Note: the PDK is modified. The flow below ran on ASAP7 with modified .lib files, in which the cells' delays, pin capacitances and power were randomly rescaled. The results are therefore not those of the original ASAP7. The other PDK files (.lef, .gds, wire RC) are unchanged.

## config.mk

```make
export PLATFORM = asap7
export DESIGN_NAME = fp_significand_adder
export DESIGN_NICKNAME = d
export VERILOG_FILES = /design/src/rtl/fp_significand_adder.sv
export SDC_FILE = /design/constraint.sdc
export NUM_CORES = 2
export LEC_CHECK = 0
export ABC_AREA = 1
export BUFFER_PORTS_ARGS = -buffer_cell BUFx2_ASAP7_75t_R
export CAP_MARGIN = 20
export CORE_AREA = 1 1 58.6 58.8
export CORNER = TC
export DETAILED_ROUTE_END_ITERATION = 10
export DIE_AREA = 0 0 59.6 59.8
export MAX_ROUTING_LAYER = M5
export PLACE_DENSITY = 0.48
export SYNTH_ARGS = -nofsm -noshare
export SYNTH_HDL_FRONTEND = slang
export SYNTH_SLANG_ARGS = --single-unit
export TC_NLDM_LIB_FILES = /design/modified/asap7sc7p5t_AO_RVT_TT_nldm_211120.lib /design/modified/asap7sc7p5t_INVBUF_RVT_TT_nldm_220122.lib /design/modified/asap7sc7p5t_OA_RVT_TT_nldm_211120.lib /design/modified/asap7sc7p5t_SIMPLE_RVT_TT_nldm_211120.lib /design/modified/asap7sc7p5t_SEQ_RVT_TT_nldm_220123.lib
```

## constraint.sdc

```tcl
# times in ps, capacitances in fF
create_clock -name clk -period 890 [get_ports clk]
set_clock_uncertainty 5 [all_clocks]
set_input_delay 178 -clock clk [delete_from_list [all_inputs] [get_ports clk]]
set_output_delay 178 -clock clk [all_outputs]
set_load 5 [all_outputs]
```

## src/rtl/fp_significand_adder.sv

```systemverilog
// Purpose: per-lane aligned significand add/subtract with carry-in rounding and
//          float-to-int two's-complement conversion, between FP align and normalise.
// Latency: PIPE_DEPTH cycles (legal 1..3); backpressure: valid/ready, bubbles collapse, outputs hold while stalled.
//
// Ports:
//   clk, reset             clock; asynchronous active-high reset (clears stage valids only)
//   in_valid / in_ready    input beat handshake (in_ready is combinational from out_ready)
//   in_mask                lane enable mask, passed through untouched
//   in_is_ftoi             beat is a float-to-int conversion (suppresses rounding increment)
//   in_round_mode          0=RNE 1=RTZ 2=RUP 3=RDN
//   in_sig_le, in_sig_se   per-lane larger-exponent and aligned smaller-exponent significands
//   in_logical_sub         per-lane subtract / two's-complement convert
//   in_sign                per-lane result sign
//   in_guard/round/sticky  per-lane rounding bits
//   out_valid / out_ready  output beat handshake
//   out_mask, out_sign, out_logical_sub   delayed copies of the inputs
//   out_sum, out_carry     per-lane unnormalised sum and carry-out
//   out_inexact            per-lane inexact flag
//
// Build option: define FP_ADD_INEXACT_EN to register and drive out_inexact;
// otherwise out_inexact is tied to zero and no flops exist for it.

module fp_significand_adder #(
    parameter int NUM_LANES  = 16,
    parameter int SIG_WIDTH  = 32,
    parameter int PIPE_DEPTH = 1
) (
    input  logic                           clk,
    input  logic                           reset,
    input  logic                           in_valid,
    output logic                           in_ready,
    input  logic [NUM_LANES-1:0]           in_mask,
    input  logic                           in_is_ftoi,
    input  logic [1:0]                     in_round_mode,
    input  logic [NUM_LANES*SIG_WIDTH-1:0] in_sig_le,
    input  logic [NUM_LANES*SIG_WIDTH-1:0] in_sig_se,
    input  logic [NUM_LANES-1:0]           in_logical_sub,
    input  logic [NUM_LANES-1:0]           in_sign,
    input  logic [NUM_LANES-1:0]           in_guard,
    input  logic [NUM_LANES-1:0]           in_round,
    input  logic [NUM_LANES-1:0]           in_sticky,
    output logic                           out_valid,
    input  logic                           out_ready,
    output logic [NUM_LANES-1:0]           out_mask,
    output logic [NUM_LANES*SIG_WIDTH-1:0] out_sum,
    output logic [NUM_LANES-1:0]           out_carry,
    output logic [NUM_LANES-1:0]           out_sign,
    output logic [NUM_LANES-1:0]           out_logical_sub,
    output logic [NUM_LANES-1:0]           out_inexact
);

    localparam int LAST = PIPE_DEPTH - 1;

    typedef struct packed {
        logic [NUM_LANES-1:0]                mask;
        logic [NUM_LANES-1:0][SIG_WIDTH-1:0] sum;
        logic [NUM_LANES-1:0]                carry;
        logic [NUM_LANES-1:0]                sign;
        logic [NUM_LANES-1:0]                logical_sub;
`ifdef FP_ADD_INEXACT_EN
        logic [NUM_LANES-1:0]                inexact;
`endif
    } stage_t;

    logic [NUM_LANES-1:0][SIG_WIDTH-1:0] sum_d;
    logic [NUM_LANES-1:0]                carry_d;
`ifdef FP_ADD_INEXACT_EN
    logic [NUM_LANES-1:0]                inexact_d;
`endif

    stage_t                stg_d;
    stage_t                stg_q [PIPE_DEPTH];
    logic [PIPE_DEPTH-1:0] vld_q;
    logic [PIPE_DEPTH-1:0] adv;

    // ------------------------------------------------------------------
    // Per-lane arithmetic, all combinational ahead of stage 0.
    // ------------------------------------------------------------------
    for (genvar l = 0; l < NUM_LANES; l++) begin : g_lane
        logic [SIG_WIDTH-1:0] le;
        logic [SIG_WIDTH-1:0] se;
        logic                 odd;
        logic                 any;
        logic                 rnd;
        logic                 cin;
        logic [SIG_WIDTH:0]   full;

        assign le  = in_sig_le[l*SIG_WIDTH +: SIG_WIDTH];
        assign se  = in_sig_se[l*SIG_WIDTH +: SIG_WIDTH];
        // Parity of the sum LSB, used to break RNE ties toward even.
        assign odd = le[0] ^ se[0];
        assign any = in_guard[l] | in_round[l] | in_sticky[l];

        always_comb begin
            rnd = 1'b0;
            case (in_round_mode)
                2'd0:    rnd = (in_guard[l] & (in_round[l] | in_sticky[l]))
                             | (odd & in_guard[l] & ~in_round[l] & ~in_sticky[l]);
                2'd1:    rnd = 1'b0;
                2'd2:    rnd = any & ~in_sign[l];
                default: rnd = any & in_sign[l];
            endcase
        end

        // Subtraction is le + ~se + 1; a rounding increment cancels that +1,
        // which is why the two terms are XORed rather than summed.
        assign cin  = in_logical_sub[l] ^ (rnd & ~in_is_ftoi);
        assign full = {1'b0, le}
                    + {1'b0, se ^ {SIG_WIDTH{in_logical_sub[l]}}}
                    + {{SIG_WIDTH{1'b0}}, cin};

        assign sum_d[l]   = full[SIG_WIDTH-1:0];
        assign carry_d[l] = full[SIG_WIDTH];
`ifdef FP_ADD_INEXACT_EN
        assign inexact_d[l] = any & ~in_is_ftoi & in_mask[l];
`endif
    end

    always_comb begin
        stg_d             = '0;
        stg_d.mask        = in_mask;
        stg_d.sum         = sum_d;
        stg_d.carry       = carry_d;
        stg_d.sign        = in_sign;
        stg_d.logical_sub = in_logical_sub;
`ifdef FP_ADD_INEXACT_EN
        stg_d.inexact     = inexact_d;
`endif
    end

    // ------------------------------------------------------------------
    // Handshake: stage k may load when any stage from k to the output is
    // empty, or the output is being drained. This is the unrolled form of
    // "empty or next stage advances" and avoids a bit-to-bit comb chain.
    // ------------------------------------------------------------------
    always_comb begin
        adv = '0;
        for (int k = 0; k < PIPE_DEPTH; k++) begin
            adv[k] = out_ready | ~&(vld_q | ~({PIPE_DEPTH{1'b1}} << k));
        end
    end

    assign in_ready = adv[0];

    always_ff @(posedge clk or posedge reset) begin
        if (reset) begin
            vld_q <= '0;
        end else begin
            if (adv[0]) begin
                vld_q[0] <= in_valid;
            end
            for (int k = 1; k < PIPE_DEPTH; k++) begin
                if (adv[k]) begin
                    vld_q[k] <= vld_q[k-1];
                end
            end
        end
    end

    // Data flops carry no reset; the valid bits alone qualify them.
    always_ff @(posedge clk) begin
        if (adv[0]) begin
            stg_q[0] <= stg_d;
        end
        for (int k = 1; k < PIPE_DEPTH; k++) begin
            if (adv[k]) begin
                stg_q[k] <= stg_q[k-1];
            end
        end
    end

    assign out_valid       = vld_q[LAST];
    assign out_mask        = stg_q[LAST].mask;
    assign out_sum         = stg_q[LAST].sum;
    assign out_carry       = stg_q[LAST].carry;
    assign out_sign        = stg_q[LAST].sign;
    assign out_logical_sub = stg_q[LAST].logical_sub;
`ifdef FP_ADD_INEXACT_EN
    assign out_inexact     = stg_q[LAST].inexact;
`else
    assign out_inexact     = '0;
`endif

endmodule

```

## asap7_excerpts/config.mk

```make
# Excerpt of asap7/config.mk
# A value set with ?= is a default, which the design's own settings replace.
export DONT_USE_CELLS          = *x1p*_ASAP7* *xp*_ASAP7*
export DONT_USE_CELLS          += SDF* ICG*
export MIN_ROUTING_LAYER       ?= M2
export MIN_CLK_ROUTING_LAYER   ?= M4
export MAX_ROUTING_LAYER       ?= M7
```

## asap7_excerpts/tech.lef

```lef
# Excerpt of asap7/lef/asap7_tech_1x_201209.lef
LAYER M1
  TYPE ROUTING ;
  DIRECTION VERTICAL ;
  PITCH 0.036 ;
  WIDTH 0.018 ;
END M1
LAYER M2
  TYPE ROUTING ;
  DIRECTION HORIZONTAL ;
  WIDTH 0.018 ;
  PITCH 0.045 0.036 ;
END M2
LAYER M3
  TYPE ROUTING ;
  DIRECTION VERTICAL ;
  PITCH 0.036 ;
  WIDTH 0.018 ;
END M3
LAYER M4
  TYPE ROUTING ;
  DIRECTION HORIZONTAL ;
  PITCH 0.048 ;
  WIDTH 0.024 ;
END M4
LAYER M5
  TYPE ROUTING ;
  DIRECTION VERTICAL ;
  PITCH 0.048 ;
  WIDTH 0.024 ;
END M5
LAYER M6
  TYPE ROUTING ;
  DIRECTION HORIZONTAL ;
  PITCH 0.064 ;
  WIDTH 0.032 ;
END M6
LAYER M7
  TYPE ROUTING ;
  DIRECTION VERTICAL ;
  PITCH 0.064 ;
  WIDTH 0.032 ;
  TYPE ROUTING ;
  DIRECTION VERTICAL ;
END M7
# Excerpt of asap7/lef/asap7sc7p5t_28_R_1x_220121a.lef
SITE asap7sc7p5t
  CLASS CORE ;
  SIZE 0.054 BY 0.270 ;
END asap7sc7p5t
```

## asap7_excerpts/setRC.tcl

```tcl
# Excerpt of asap7/setRC.tcl
# Resistance in kohm and capacitance in fF, per um of wire. Final timing uses extracted values instead.
set_layer_rc -layer M2 -resistance 4.62311E-02 -capacitance 1.84542E-01
set_layer_rc -layer M3 -resistance 3.63251E-02 -capacitance 1.53955E-01
set_layer_rc -layer M4 -resistance 2.03083E-02 -capacitance 1.89434E-01
set_layer_rc -layer M5 -resistance 1.93005E-02 -capacitance 1.71593E-01
set_layer_rc -layer M6 -resistance 1.18619E-02 -capacitance 1.76146E-01
set_layer_rc -layer M7 -resistance 1.25311E-02 -capacitance 1.47030E-01
set_wire_rc -signal -resistance 3.23151E-02 -capacitance 1.73323E-01
set_wire_rc -clock -resistance 5.13971E-02 -capacitance 1.44549E-01
```

## asap7_excerpts/modified/cells.lib

```liberty
/* modified .lib: these are not the original PDK's values */
/* An excerpt, not the whole library; the values are the modified ones that the flow read. Cells:
   for some kinds of gate, the type with the most total area after synthesis. It also covers part of
   the worst setup path after layout. Delay tables are given for some arcs of that path, cut to the
   rows and columns near its slews and loads. Of an arc's conditions, only those that set its delay
   on the path are kept. The other tables are samples, cut to their first index points. Units and
   nominal conditions, the same in each file, are given once. Everything else is left out. */
/* /design/modified/asap7sc7p5t_AO_RVT_TT_nldm_211120.lib (modified) */
library (asap7sc7p5t_AO_RVT_TT_nldm_211120) {
  delay_model : table_lookup;
  capacitive_load_unit (1,ff);
  leakage_power_unit : "1pW";
  time_unit : "1ps";
  voltage_unit : "1V";
  nom_voltage : 0.7;
  lu_table_template (delay_template_7x7_x1) {
    variable_1 : input_net_transition;
    variable_2 : total_output_net_capacitance;
  }
  power_lut_template (power_template_7x7_x1) {
    variable_1 : input_transition_time;
    variable_2 : total_output_net_capacitance;
  }
  cell (AO21x1_ASAP7_75t_R) {
    area : 0.08748;
    leakage_power () {
      value : 325.172;
    }
    pin (Y) {
      direction : output;
      function : "(A1 * A2) + (B)";
      internal_power () {
        related_pin : "B";
        when : "(!A1 * !A2)";
        rise_power (power_template_7x7_x1) {
          index_1 ("5, 10, 20");
          index_2 ("0.72, 1.44");
          values ( \
            "0.0727718, 0.0756907", \
            "0.0697766, 0.0725306", \
            "0.0668419, 0.069163" \
          );
        }
      }
    }
    pin (A1) {
      direction : input;
      capacitance : 0.467061;
    }
    pin (A2) {
      direction : input;
      capacitance : 0.478817;
    }
    pin (B) {
      direction : input;
      capacitance : 0.479419;
    }
  }
  cell (AOI21x1_ASAP7_75t_R) {
    area : 0.11664;
    pin (Y) {
      direction : output;
      function : "(!A1 * !B) + (!A2 * !B)";
      timing () {
        related_pin : "A2";
        timing_sense : negative_unate;
        timing_type : combinational;
        cell_fall (delay_template_7x7_x1) {
          index_1 ("20, 40");
          index_2 ("0.72, 1.44, 2.88, 5.76, 11.52");
          values ( \
            "10.9649, 13.3614, 17.7008, 25.9404, 42.3269", \
            "13.8808, 16.7794, 21.8327, 30.7354, 47.1422" \
          );
        }
      }
    }
    pin (A1) {
      direction : input;
      capacitance : 0.934517;
    }
    pin (A2) {
      direction : input;
      capacitance : 0.809163;
    }
    pin (B) {
      direction : input;
      capacitance : 0.952871;
    }
  }
}
/* /design/modified/asap7sc7p5t_INVBUF_RVT_TT_nldm_220122.lib (modified) */
library (asap7sc7p5t_INVBUF_RVT_TT_nldm_211120) {
  lu_table_template (delay_template_7x7_x1) {
    variable_1 : input_net_transition;
    variable_2 : total_output_net_capacitance;
  }
  cell (BUFx2_ASAP7_75t_R) {
    area : 0.0729;
    leakage_power () {
      value : 361.529;
    }
    pin (Y) {
      direction : output;
      function : "A";
      timing () {
        related_pin : "A";
        timing_sense : positive_unate;
        timing_type : combinational;
        cell_fall (delay_template_7x7_x1) {
          index_1 ("5, 10");
          index_2 ("1.44, 2.88, 5.76");
          values ( \
            "21.424, 24.9605, 31.0654", \
            "23.379, 26.9407, 33.0462" \
          );
        }
      }
    }
    pin (A) {
      direction : input;
      capacitance : 0.379338;
    }
  }
  cell (INVx1_ASAP7_75t_R) {
    area : 0.04374;
    leakage_power () {
      value : 103.341;
    }
    pin (Y) {
      direction : output;
      function : "!A";
      timing () {
        related_pin : "A";
        timing_sense : negative_unate;
        timing_type : combinational;
        cell_rise (delay_template_7x7_x1) {
          index_1 ("5, 10, 20");
          index_2 ("0.72, 1.44, 2.88, 5.76");
          values ( \
            "7.45972, 10.6286, 16.8215, 29.1336", \
            "9.39531, 12.5452, 18.6979, 31.037", \
            "12.5207, 16.4901, 22.8578, 35.0541" \
          );
        }
      }
    }
    pin (A) {
      direction : input;
      capacitance : 0.657124;
    }
  }
}
/* /design/modified/asap7sc7p5t_OA_RVT_TT_nldm_211120.lib (modified) */
library (asap7sc7p5t_OA_RVT_TT_nldm_211120) {
  lu_table_template (delay_template_7x7_x1) {
    variable_1 : input_net_transition;
    variable_2 : total_output_net_capacitance;
  }
  cell (OAI21x1_ASAP7_75t_R) {
    area : 0.11664;
    leakage_power () {
      value : 196.119;
    }
    pin (Y) {
      direction : output;
      function : "(!A1 * !A2) + (!B)";
      timing () {
        related_pin : "A2";
        timing_sense : negative_unate;
        timing_type : combinational;
        cell_rise (delay_template_7x7_x1) {
          index_1 ("10, 20");
          index_2 ("0.72, 1.44");
          values ( \
            "11.9247, 14.8256", \
            "14.4415, 17.5529" \
          );
        }
      }
    }
    pin (A1) {
      direction : input;
      capacitance : 1.14577;
    }
    pin (A2) {
      direction : input;
      capacitance : 0.981072;
    }
    pin (B) {
      direction : input;
      capacitance : 1.28821;
    }
  }
}
/* /design/modified/asap7sc7p5t_SIMPLE_RVT_TT_nldm_211120.lib (modified) */
library (asap7sc7p5t_SIMPLE_RVT_TT_nldm_211120) {
  lu_table_template (delay_template_7x7_x1) {
    variable_1 : input_net_transition;
    variable_2 : total_output_net_capacitance;
  }
  power_lut_template (power_template_7x7_x1) {
    variable_1 : input_transition_time;
    variable_2 : total_output_net_capacitance;
  }
  cell (AND2x2_ASAP7_75t_R) {
    area : 0.08748;
    leakage_power () {
      value : 368.474;
    }
    pin (Y) {
      direction : output;
      function : "(A * B)";
      timing () {
        related_pin : "A";
        timing_sense : positive_unate;
        timing_type : combinational;
        cell_rise (delay_template_7x7_x1) {
          index_1 ("5, 10, 20");
          index_2 ("1.44, 2.88, 5.76");
          values ( \
            "24.1346, 28.585, 36.3171", \
            "25.639, 30.076, 37.8379", \
            "28.5062, 32.9356, 40.6777" \
          );
        }
      }
    }
    pin (A) {
      direction : input;
      capacitance : 0.439827;
    }
    pin (B) {
      direction : input;
      capacitance : 0.478953;
    }
  }
  cell (FAx1_ASAP7_75t_R) {
    area : 0.20412;
    leakage_power () {
      value : 277.968;
    }
    pin (CON) {
      direction : output;
      function : "(!A * !B) + (!A * !CI) + (!B * !CI)";
      timing () {
        related_pin : "B";
        timing_sense : negative_unate;
        timing_type : combinational;
        when : "(A * !CI)";
        cell_fall (delay_template_7x7_x1) {
          index_1 ("40, 80, 160, 320");
          index_2 ("2.88, 5.76");
          values ( \
            "54.2963, 77.1374", \
            "70.8302, 95.7986", \
            "93.1203, 125.687", \
            "121.151, 165.873" \
          );
        }
      }
    }
    pin (SN) {
      direction : output;
      function : "(A * B * !CI) + (A * !B * CI) + (!A * B * CI) + (!A * !B * !CI)";
    }
    pin (A) {
      direction : input;
      capacitance : 1.66253;
    }
    pin (B) {
      direction : input;
      capacitance : 1.81701;
    }
    pin (CI) {
      direction : input;
      capacitance : 1.35996;
    }
  }
  cell (NAND2x1_ASAP7_75t_R) {
    area : 0.08748;
    leakage_power () {
      value : 197.981;
    }
    pin (Y) {
      direction : output;
      function : "(!A) + (!B)";
      timing () {
        related_pin : "B";
        timing_sense : negative_unate;
        timing_type : combinational;
        cell_rise (delay_template_7x7_x1) {
          index_1 ("20, 40");
          index_2 ("1.44, 2.88");
          values ( \
            "20.6393, 27.8613", \
            "27.6901, 36.76" \
          );
        }
      }
    }
    pin (A) {
      direction : input;
      capacitance : 0.960478;
    }
    pin (B) {
      direction : input;
      capacitance : 0.960621;
    }
  }
  cell (NOR2x1_ASAP7_75t_R) {
    area : 0.08748;
    leakage_power () {
      value : 160.022;
    }
    pin (Y) {
      direction : output;
      function : "(!A * !B)";
      timing () {
        related_pin : "B";
        timing_sense : negative_unate;
        timing_type : combinational;
        cell_fall (delay_template_7x7_x1) {
          index_1 ("20, 40");
          index_2 ("0.72, 1.44, 2.88");
          values ( \
            "13.2008, 16.7625, 22.4497", \
            "17.2645, 22.1191, 29.6109" \
          );
        }
      }
    }
    pin (A) {
      direction : input;
      capacitance : 0.971319;
    }
    pin (B) {
      direction : input;
      capacitance : 0.986665;
    }
  }
  cell (OR2x2_ASAP7_75t_R) {
    area : 0.08748;
    leakage_power () {
      value : 273.339;
    }
    pin (Y) {
      direction : output;
      function : "(A) + (B)";
    }
    pin (A) {
      direction : input;
      capacitance : 0.450978;
    }
    pin (B) {
      direction : input;
      capacitance : 0.46348;
    }
  }
  cell (OR3x1_ASAP7_75t_R) {
    area : 0.08748;
    pin (Y) {
      direction : output;
      function : "(A) + (B) + (C)";
      timing () {
        related_pin : "C";
        timing_sense : positive_unate;
        timing_type : combinational;
        cell_fall (delay_template_7x7_x1) {
          index_1 ("80, 160");
          index_2 ("1.44, 2.88");
          values ( \
            "54.4513, 62.1068", \
            "64.4674, 72.5457" \
          );
        }
      }
    }
    pin (A) {
      direction : input;
      capacitance : 0.526443;
    }
    pin (B) {
      direction : input;
      capacitance : 0.492225;
    }
    pin (C) {
      direction : input;
      capacitance : 0.49248;
    }
  }
  cell (TIEHIx1_ASAP7_75t_R) {
    area : 0.04374;
    leakage_power () {
      value : 1.2188;
    }
    pin (H) {
      direction : output;
      function : "1";
    }
  }
  cell (XOR2x2_ASAP7_75t_R) {
    area : 0.16038;
    leakage_power () {
      value : 413.98;
    }
    pin (Y) {
      direction : output;
      function : "(A * !B) + (!A * B)";
      timing () {
        related_pin : "A";
        timing_sense : positive_unate;
        timing_type : combinational;
        when : "!B";
        cell_fall (delay_template_7x7_x1) {
          index_1 ("5, 10, 20, 40, 80");
          index_2 ("1.44, 2.88, 5.76");
          values ( \
            "26.4377, 30.1023, 36.0703", \
            "27.8395, 31.4996, 37.4688", \
            "31.0705, 34.7194, 40.6899", \
            "37.6621, 41.313, 47.2991", \
            "47.7595, 51.5877, 57.757" \
          );
        }
      }
      timing () {
        related_pin : "A";
        timing_sense : negative_unate;
        timing_type : combinational;
        when : "B";
        cell_fall (delay_template_7x7_x1) {
          index_1 ("10, 20, 40, 80, 160");
          index_2 ("1.44, 2.88");
          values ( \
            "28.0008, 31.036", \
            "30.8021, 33.8247", \
            "34.7903, 37.8053", \
            "40.1284, 43.1595", \
            "47.279, 50.336" \
          );
        }
      }
      internal_power () {
        related_pin : "B";
        when : "!A";
        rise_power (power_template_7x7_x1) {
          index_1 ("5, 10");
          index_2 ("1.44, 2.88, 5.76");
          values ( \
            "0.140622, 0.14502, 0.150641", \
            "0.138632, 0.143272, 0.148972" \
          );
        }
      }
    }
    pin (A) {
      direction : input;
      capacitance : 0.874795;
    }
    pin (B) {
      direction : input;
      capacitance : 0.923429;
    }
  }
}
/* /design/modified/asap7sc7p5t_SEQ_RVT_TT_nldm_220123.lib (modified) */
library (asap7sc7p5t_SEQ_RVT_TT_nldm_220123) {
  lu_table_template (delay_template_7x7) {
    variable_1 : input_net_transition;
    variable_2 : total_output_net_capacitance;
  }
  power_lut_template (passive_power_template_7x1) {
    variable_1 : input_transition_time;
  }
  cell (DFFHQNx1_ASAP7_75t_R) {
    area : 0.2916;
    leakage_power () {
      value : 294.063;
    }
    pin (QN) {
      direction : output;
      function : "IQN";
      timing () {
        related_pin : "CLK";
        timing_sense : non_unate;
        timing_type : rising_edge;
        cell_rise (delay_template_7x7) {
          index_1 ("5, 10");
          index_2 ("0.72, 1.44, 2.88");
          values ( \
            "62.3578, 68.8388, 79.3942", \
            "64.653, 71.1413, 81.699" \
          );
        }
      }
    }
    pin (CLK) {
      direction : input;
      capacitance : 0.507968;
      internal_power () {
        when : "(!D * !QN)";
        fall_power (passive_power_template_7x1) {
          index_1 ("5, 10, 20");
          values ( \
            "0.665651, 0.66167, 0.654827" \
          );
        }
      }
    }
    pin (D) {
      direction : input;
      capacitance : 0.59794;
    }
    ff (IQN,IQNN) {
      clocked_on : "CLK";
      next_state : "!D";
    }
  }
}
```

The following results are with the modified .lib, not the original.
Use of the excerpt's cells after synthesis
Instances and area
  DFFHQNx1: count 576, area of all instances 167.962 um^2
  XOR2x2: count 870, area of all instances 139.531 um^2
  AO21x1: count 1073, area of all instances 93.866 um^2
  NOR2x1: count 1068, area of all instances 93.429 um^2
  INVx1: count 1647, area of all instances 72.040 um^2
  AOI21x1: count 599, area of all instances 69.867 um^2
  AND2x2: count 728, area of all instances 63.685 um^2
  NAND2x1: count 703, area of all instances 61.498 um^2
  OAI21x1: count 428, area of all instances 49.922 um^2
  BUFx2: count 181, area of all instances 13.195 um^2
  FAx1: count 32, area of all instances 6.532 um^2
  OR2x2: count 48, area of all instances 4.199 um^2
  OR3x1: count 47, area of all instances 4.112 um^2
  TIEHIx1: count 1, area of all instances 0.044 um^2
  types not in the excerpt (35): count 1191, area of all instances 167.262 um^2
  total: count 9192, area of all instances 1007.143 um^2

Slew, load and delay along the final worst setup path
Loads are pin plus wire capacitance. Wire resistance can move a delay away from a plain table lookup.
Launch
  kind: input to register
  input arrival: 178.0 ps
Arc by arc
  BUFx2: timing arc A -> Y, transitions fall -> fall, wire delay to the input 0.0 ps, input transition 0.1 ps, output load 3.21 fF, arc delay 23.3 ps, output arrival 201.3 ps
  INVx1: timing arc A -> Y, transitions fall -> rise, wire delay to the input 1.2 ps, input transition 19.2 ps, output load 2.04 fF, arc delay 18.8 ps, output arrival 221.3 ps
  NOR2x1: timing arc B -> Y, transitions rise -> fall, wire delay to the input 0.1 ps, input transition 24.4 ps, output load 0.96 fF, arc delay 15.3 ps, output arrival 236.7 ps
  BUFx6f: timing arc A -> Y, transitions fall -> fall, wire delay to the input 0.1 ps, input transition 15.0 ps, output load 29.77 fF, arc delay 34.5 ps, output arrival 271.3 ps
  XOR2x2: timing arc A -> Y, transitions fall -> fall, wire delay to the input 16.9 ps, input transition 71.3 ps, output load 0.57 fF, arc delay 43.3 ps, output arrival 331.4 ps
  OR3x1: timing arc A -> Y, transitions fall -> fall, wire delay to the input 0.0 ps, input transition 10.7 ps, output load 0.97 fF, arc delay 35.0 ps, output arrival 366.5 ps
  AOI21x1: timing arc A2 -> Y, transitions fall -> rise, wire delay to the input 0.1 ps, input transition 18.0 ps, output load 2.46 fF, arc delay 20.4 ps, output arrival 386.9 ps
  XOR2x2: timing arc A -> Y, transitions rise -> fall, wire delay to the input 0.9 ps, input transition 58.9 ps, output load 1.98 fF, arc delay 38.4 ps, output arrival 426.2 ps
  FAx1: timing arc B -> CON, transitions fall -> rise, wire delay to the input 0.2 ps, input transition 14.8 ps, output load 4.34 fF, arc delay 71.4 ps, output arrival 497.7 ps
  FAx1: timing arc B -> CON, transitions rise -> fall, wire delay to the input 0.5 ps, input transition 128.9 ps, output load 3.09 fF, arc delay 86.5 ps, output arrival 584.8 ps
  OR3x1: timing arc C -> Y, transitions fall -> fall, wire delay to the input 0.2 ps, input transition 100.0 ps, output load 2.04 fF, arc delay 60.1 ps, output arrival 645.1 ps
  NAND2x1: timing arc B -> Y, transitions fall -> rise, wire delay to the input 0.1 ps, input transition 28.4 ps, output load 2.49 fF, arc delay 29.3 ps, output arrival 674.6 ps
  AOI21x1: timing arc A2 -> Y, transitions rise -> fall, wire delay to the input 0.2 ps, input transition 36.2 ps, output load 3.60 fF, arc delay 23.0 ps, output arrival 697.8 ps
  INVx2: timing arc A -> Y, transitions fall -> rise, wire delay to the input 0.4 ps, input transition 31.3 ps, output load 2.56 fF, arc delay 18.0 ps, output arrival 716.2 ps
  AOI21x1: timing arc A2 -> Y, transitions rise -> fall, wire delay to the input 0.1 ps, input transition 20.8 ps, output load 0.94 fF, arc delay 11.8 ps, output arrival 728.1 ps
  XOR2x2: timing arc A -> Y, transitions fall -> fall, wire delay to the input 0.1 ps, input transition 15.2 ps, output load 1.13 fF, arc delay 28.7 ps, output arrival 756.9 ps
  OAI21x1: timing arc A2 -> Y, transitions fall -> rise, wire delay to the input 0.1 ps, input transition 10.9 ps, output load 0.73 fF, arc delay 12.2 ps, output arrival 769.2 ps
End of the path
  data arrival time: 769.3 ps
  required time: 964.1 ps
  setup slack: 194.8 ps

The following results are with the modified .lib, not the original.
==> flow_summary.yaml <==
sta:
  rsz0062_at_grt: "no"
  slew_viol_final: 0
  finalHoldWorstSlack_ps: 54.0
  finalCriticalPeriod_ps: 695
  tightestPinTransition_ps: 294
  finalHoldViolCount: 0
  clock.fmax_ghz: 1.44
  setup_viol: 0
  fin_crit_sh_pct: 78.1
  timing.setup.tns_ps: 0
  slew_headroom_pct: 8.22
worst_setup_path:
  cp-end-kind: "flop"
  crit_buf_inv: 4
  crit_type: "in -> reg"
  slowest_stage: "FAx1"
  crit_chain: "BUFx2 -> INVx1 -> NOR2x1 -> BUFx6f -> XOR2x2 -> OR3x1 -> AOI21x1 -> XOR2x2 -> FAx1 -> FAx1 -> OR3x1 -> NAND2x1 -> AOI21x1 -> INVx2 -> AOI21x1 -> XOR2x2 -> OAI21x1"
  slowest_delay_ps: 87
  worstSetupStartpointType: "input port"
  worstPathArrival_ps: 769
  path_max_fanout: 16
  critPathTopFamily: "adder cells"
  worstPathRequired_ps: 964
yosys:
  ys_warn_count: 1
  ys.flop_type: "DFFHQNx1"
  yosysMostFrequentCell: "INVx1"
  synth.top_cell.area_share_pct: 16.7
  async_reset_ff_share_pct: 0.173
  ys_seq_area_share_pct: 16.7
  synth_cell_types: 49
  avgSynthCellArea_um2: 0.110
  synth_top_cells_by_area: "DFFHQNx1 (17%), XOR2x2 (14%), AO21x1 (9.3%)"
  ys_ff_latch: 577
  synthCells: 9192
  yosysTopAreaCell: "DFFHQNx1"
  synth_common_cells: "INVx1 (1647), AO21x1 (1073), NOR2x1 (1068)"
  synth_area_mm2: 0.00101
clocking:
  clkSlewWorstSetupHoldPaths_ps: 16
  cts_root_buffer: "BUFx16f"
  clk_latency_ps: 109
  numCtsBuffers: 55
  cts_tree: "built"
  cts_buffer_depth: 3
  ctsResizeCount: 0
  cts_max_level: 2
  clkSinkCount: 577
  post_cts.repair.setup_buffers: 0
  cts_hold_buf: 0
cells_and_area:
  antenna-diode-count: 0
  nets: 11906
  final_area_mm2: 0.00116
  layout-drive-gt1-share_pct: 38.5
  area_growth_pct: 15.1
status:
  outcome: "finished, final reports clean"
power:
  p_total_w: 0.00529
  power-per-cell-area_mw_per_mm2: 4570
  ir_worst_vdd_mv: 2.55
  p_leak_nw: 1860
route:
  routed_via_density: 7.32
  final_antenna_net_count: 0
  drt-wirelength-per-cell_um: 3.58
  num_vias: 83680
  drt_iter0_drc: 956
  drc_errors: 0
  firstDrtPassIters: 4
  wl_um: 40900
die:
  die_w_um: 59.6
  die_height_um: 59.8
  rows: 213
  die_area_mm2: 0.00356
  ioPinCount: 1721
  start_util_pct: 30.4
  core-area_mm2: 0.00331
global_route:
  grt_start_max_net_pins: 82
  grt_first_pass_wirelength_um: 54900
  grt-ovfl-total: 0
  track_usage_pct: 17.2
  first_global_vias: 75411
hold_path:
  hp-class: "in -> async"
run:
  cap_violations: 0
placed_design:
  port_buffers: 1704
  gp_congestion: 0.740
  dp_hpwl_um: 36300
  place_area_mm2: 0.00113
-- state kept, by name, summed over array words and instances (netlist names) --
| register | cells |
|---|---|
| stg_q | 576 |
| out_valid | 1 |
-- path summary, 6_finish.rpt --
| kind | depth (start not counted) | slack (ps) | end | start |
|---|---|---|---|---|
| hold reg to reg | 1 | 63 | stg_q[0][254]$_DFFE_PP_ | stg_q[0][254]$_DFFE_PP_ |
| max in group asynchronous | 2 | 804 | out_valid$_DFFE_PP0P_ | reset |
| min in group clk | 1 | 63 | stg_q[0][254]$_DFFE_PP_ | stg_q[0][254]$_DFFE_PP_ |
| hold / removal | 2 | 54 | out_valid$_DFFE_PP0P_ | reset |
| setup reg to reg | 7 | 354 | stg_q[0][440]$_DFFE_PP_ | out_valid$_DFFE_PP0P_ |
| setup / recovery | 17 | 195 | stg_q[0][454]$_DFFE_PP_ | in_round_mode[1] |
-- layer usage --
metal  wire [um]  GRT usage [%]  part of all wire [%]
M2         15000           28.1                    37
M3         18200           25.6                    44
M4          5220           6.76                    13
M5          2560           4.53                   6.3
M6             0              -                     0
M7             0              -                     0
-- kinds of logic (layout without fill, tap and decap cells) --
kind of cell             Yosys count  after routing  share of synthesized area, %
AND/OR/NAND/NOR                 2763           2763                          24.6
AO/OA/AOI/OAI                   2551           2551                          26.9
adder cells (fa/ha/maj)           34             34                         0.675
XOR/XNOR                        1281           1281                          20.6
buffers and inverters           1984           3567                          10.6
other                              2             17                       0.00869
flip-flops                       577            577                          16.7
-- report_power, final --
| group | total (W) | switching [W] | internal, W | leakage [nW] |
|---|---|---|---|---|
| sequential | 0.00141 | 0.000126 | 0.00128 | 170 |
| clock | 0.00119 | 0.000364 | 0.000829 | 130 |
| combinational | 0.00269 | 0.00172 | 0.000965 | 1560 |
-- stage by stage --
stage	worst slack, ps	util [%]	instances
floorplan	97.9	-	9207
global placement	77.0	34.1	11330
detailed placement	77.1	34.1	11330
CTS	214	35.0	11430
global route	177	35.0	11431
finish	195	35.0	11431
-- cell usage in the layout (no fill, tap or decap), types with 9 or more instances in the layout --
cell type and count:
AO32x1 38, AND3x1 60, AOI21x1 599, BUFx2 1704, AND4x1 13, NOR2x2 22
NOR2x1 1067, OA22x2 11, NOR3x1 9, INVx1 1644, NAND2x2 25, DFFHQNx1 576
AO22x1 21, BUFx10 10, INVx2 65, OR2x2 48, XOR2x1 68, BUFx6f 51
NAND3x1 18, AOI22x1 16, OR3x1 47, BUFx24 56, XNOR2x2 293, XOR2x2 870
AO21x1 1073, AND2x4 18, INVx3 12, AOI211x1 24, XNOR2x1 50, OAI21x1 428
FAx1 32, TIELOx1 16, OAI22x1 118, OA21x2 198, AND2x2 728, NAND2x1 703
-- layout make-up --
cell class | instances | area, um2
clock inverters | 20 | 1.63
repair buffers | 1756 | 132
clock buffers | 80 | 29.4
flip-flops and latches | 577 | 168
fillers | 17228 | 2150
well taps | 641 | 18.7
inverters | 1711 | 75.9
tie cells | 17 | 0.744
multi-input cells | 6629 | 732
Power figures use the tool's default switching activity.
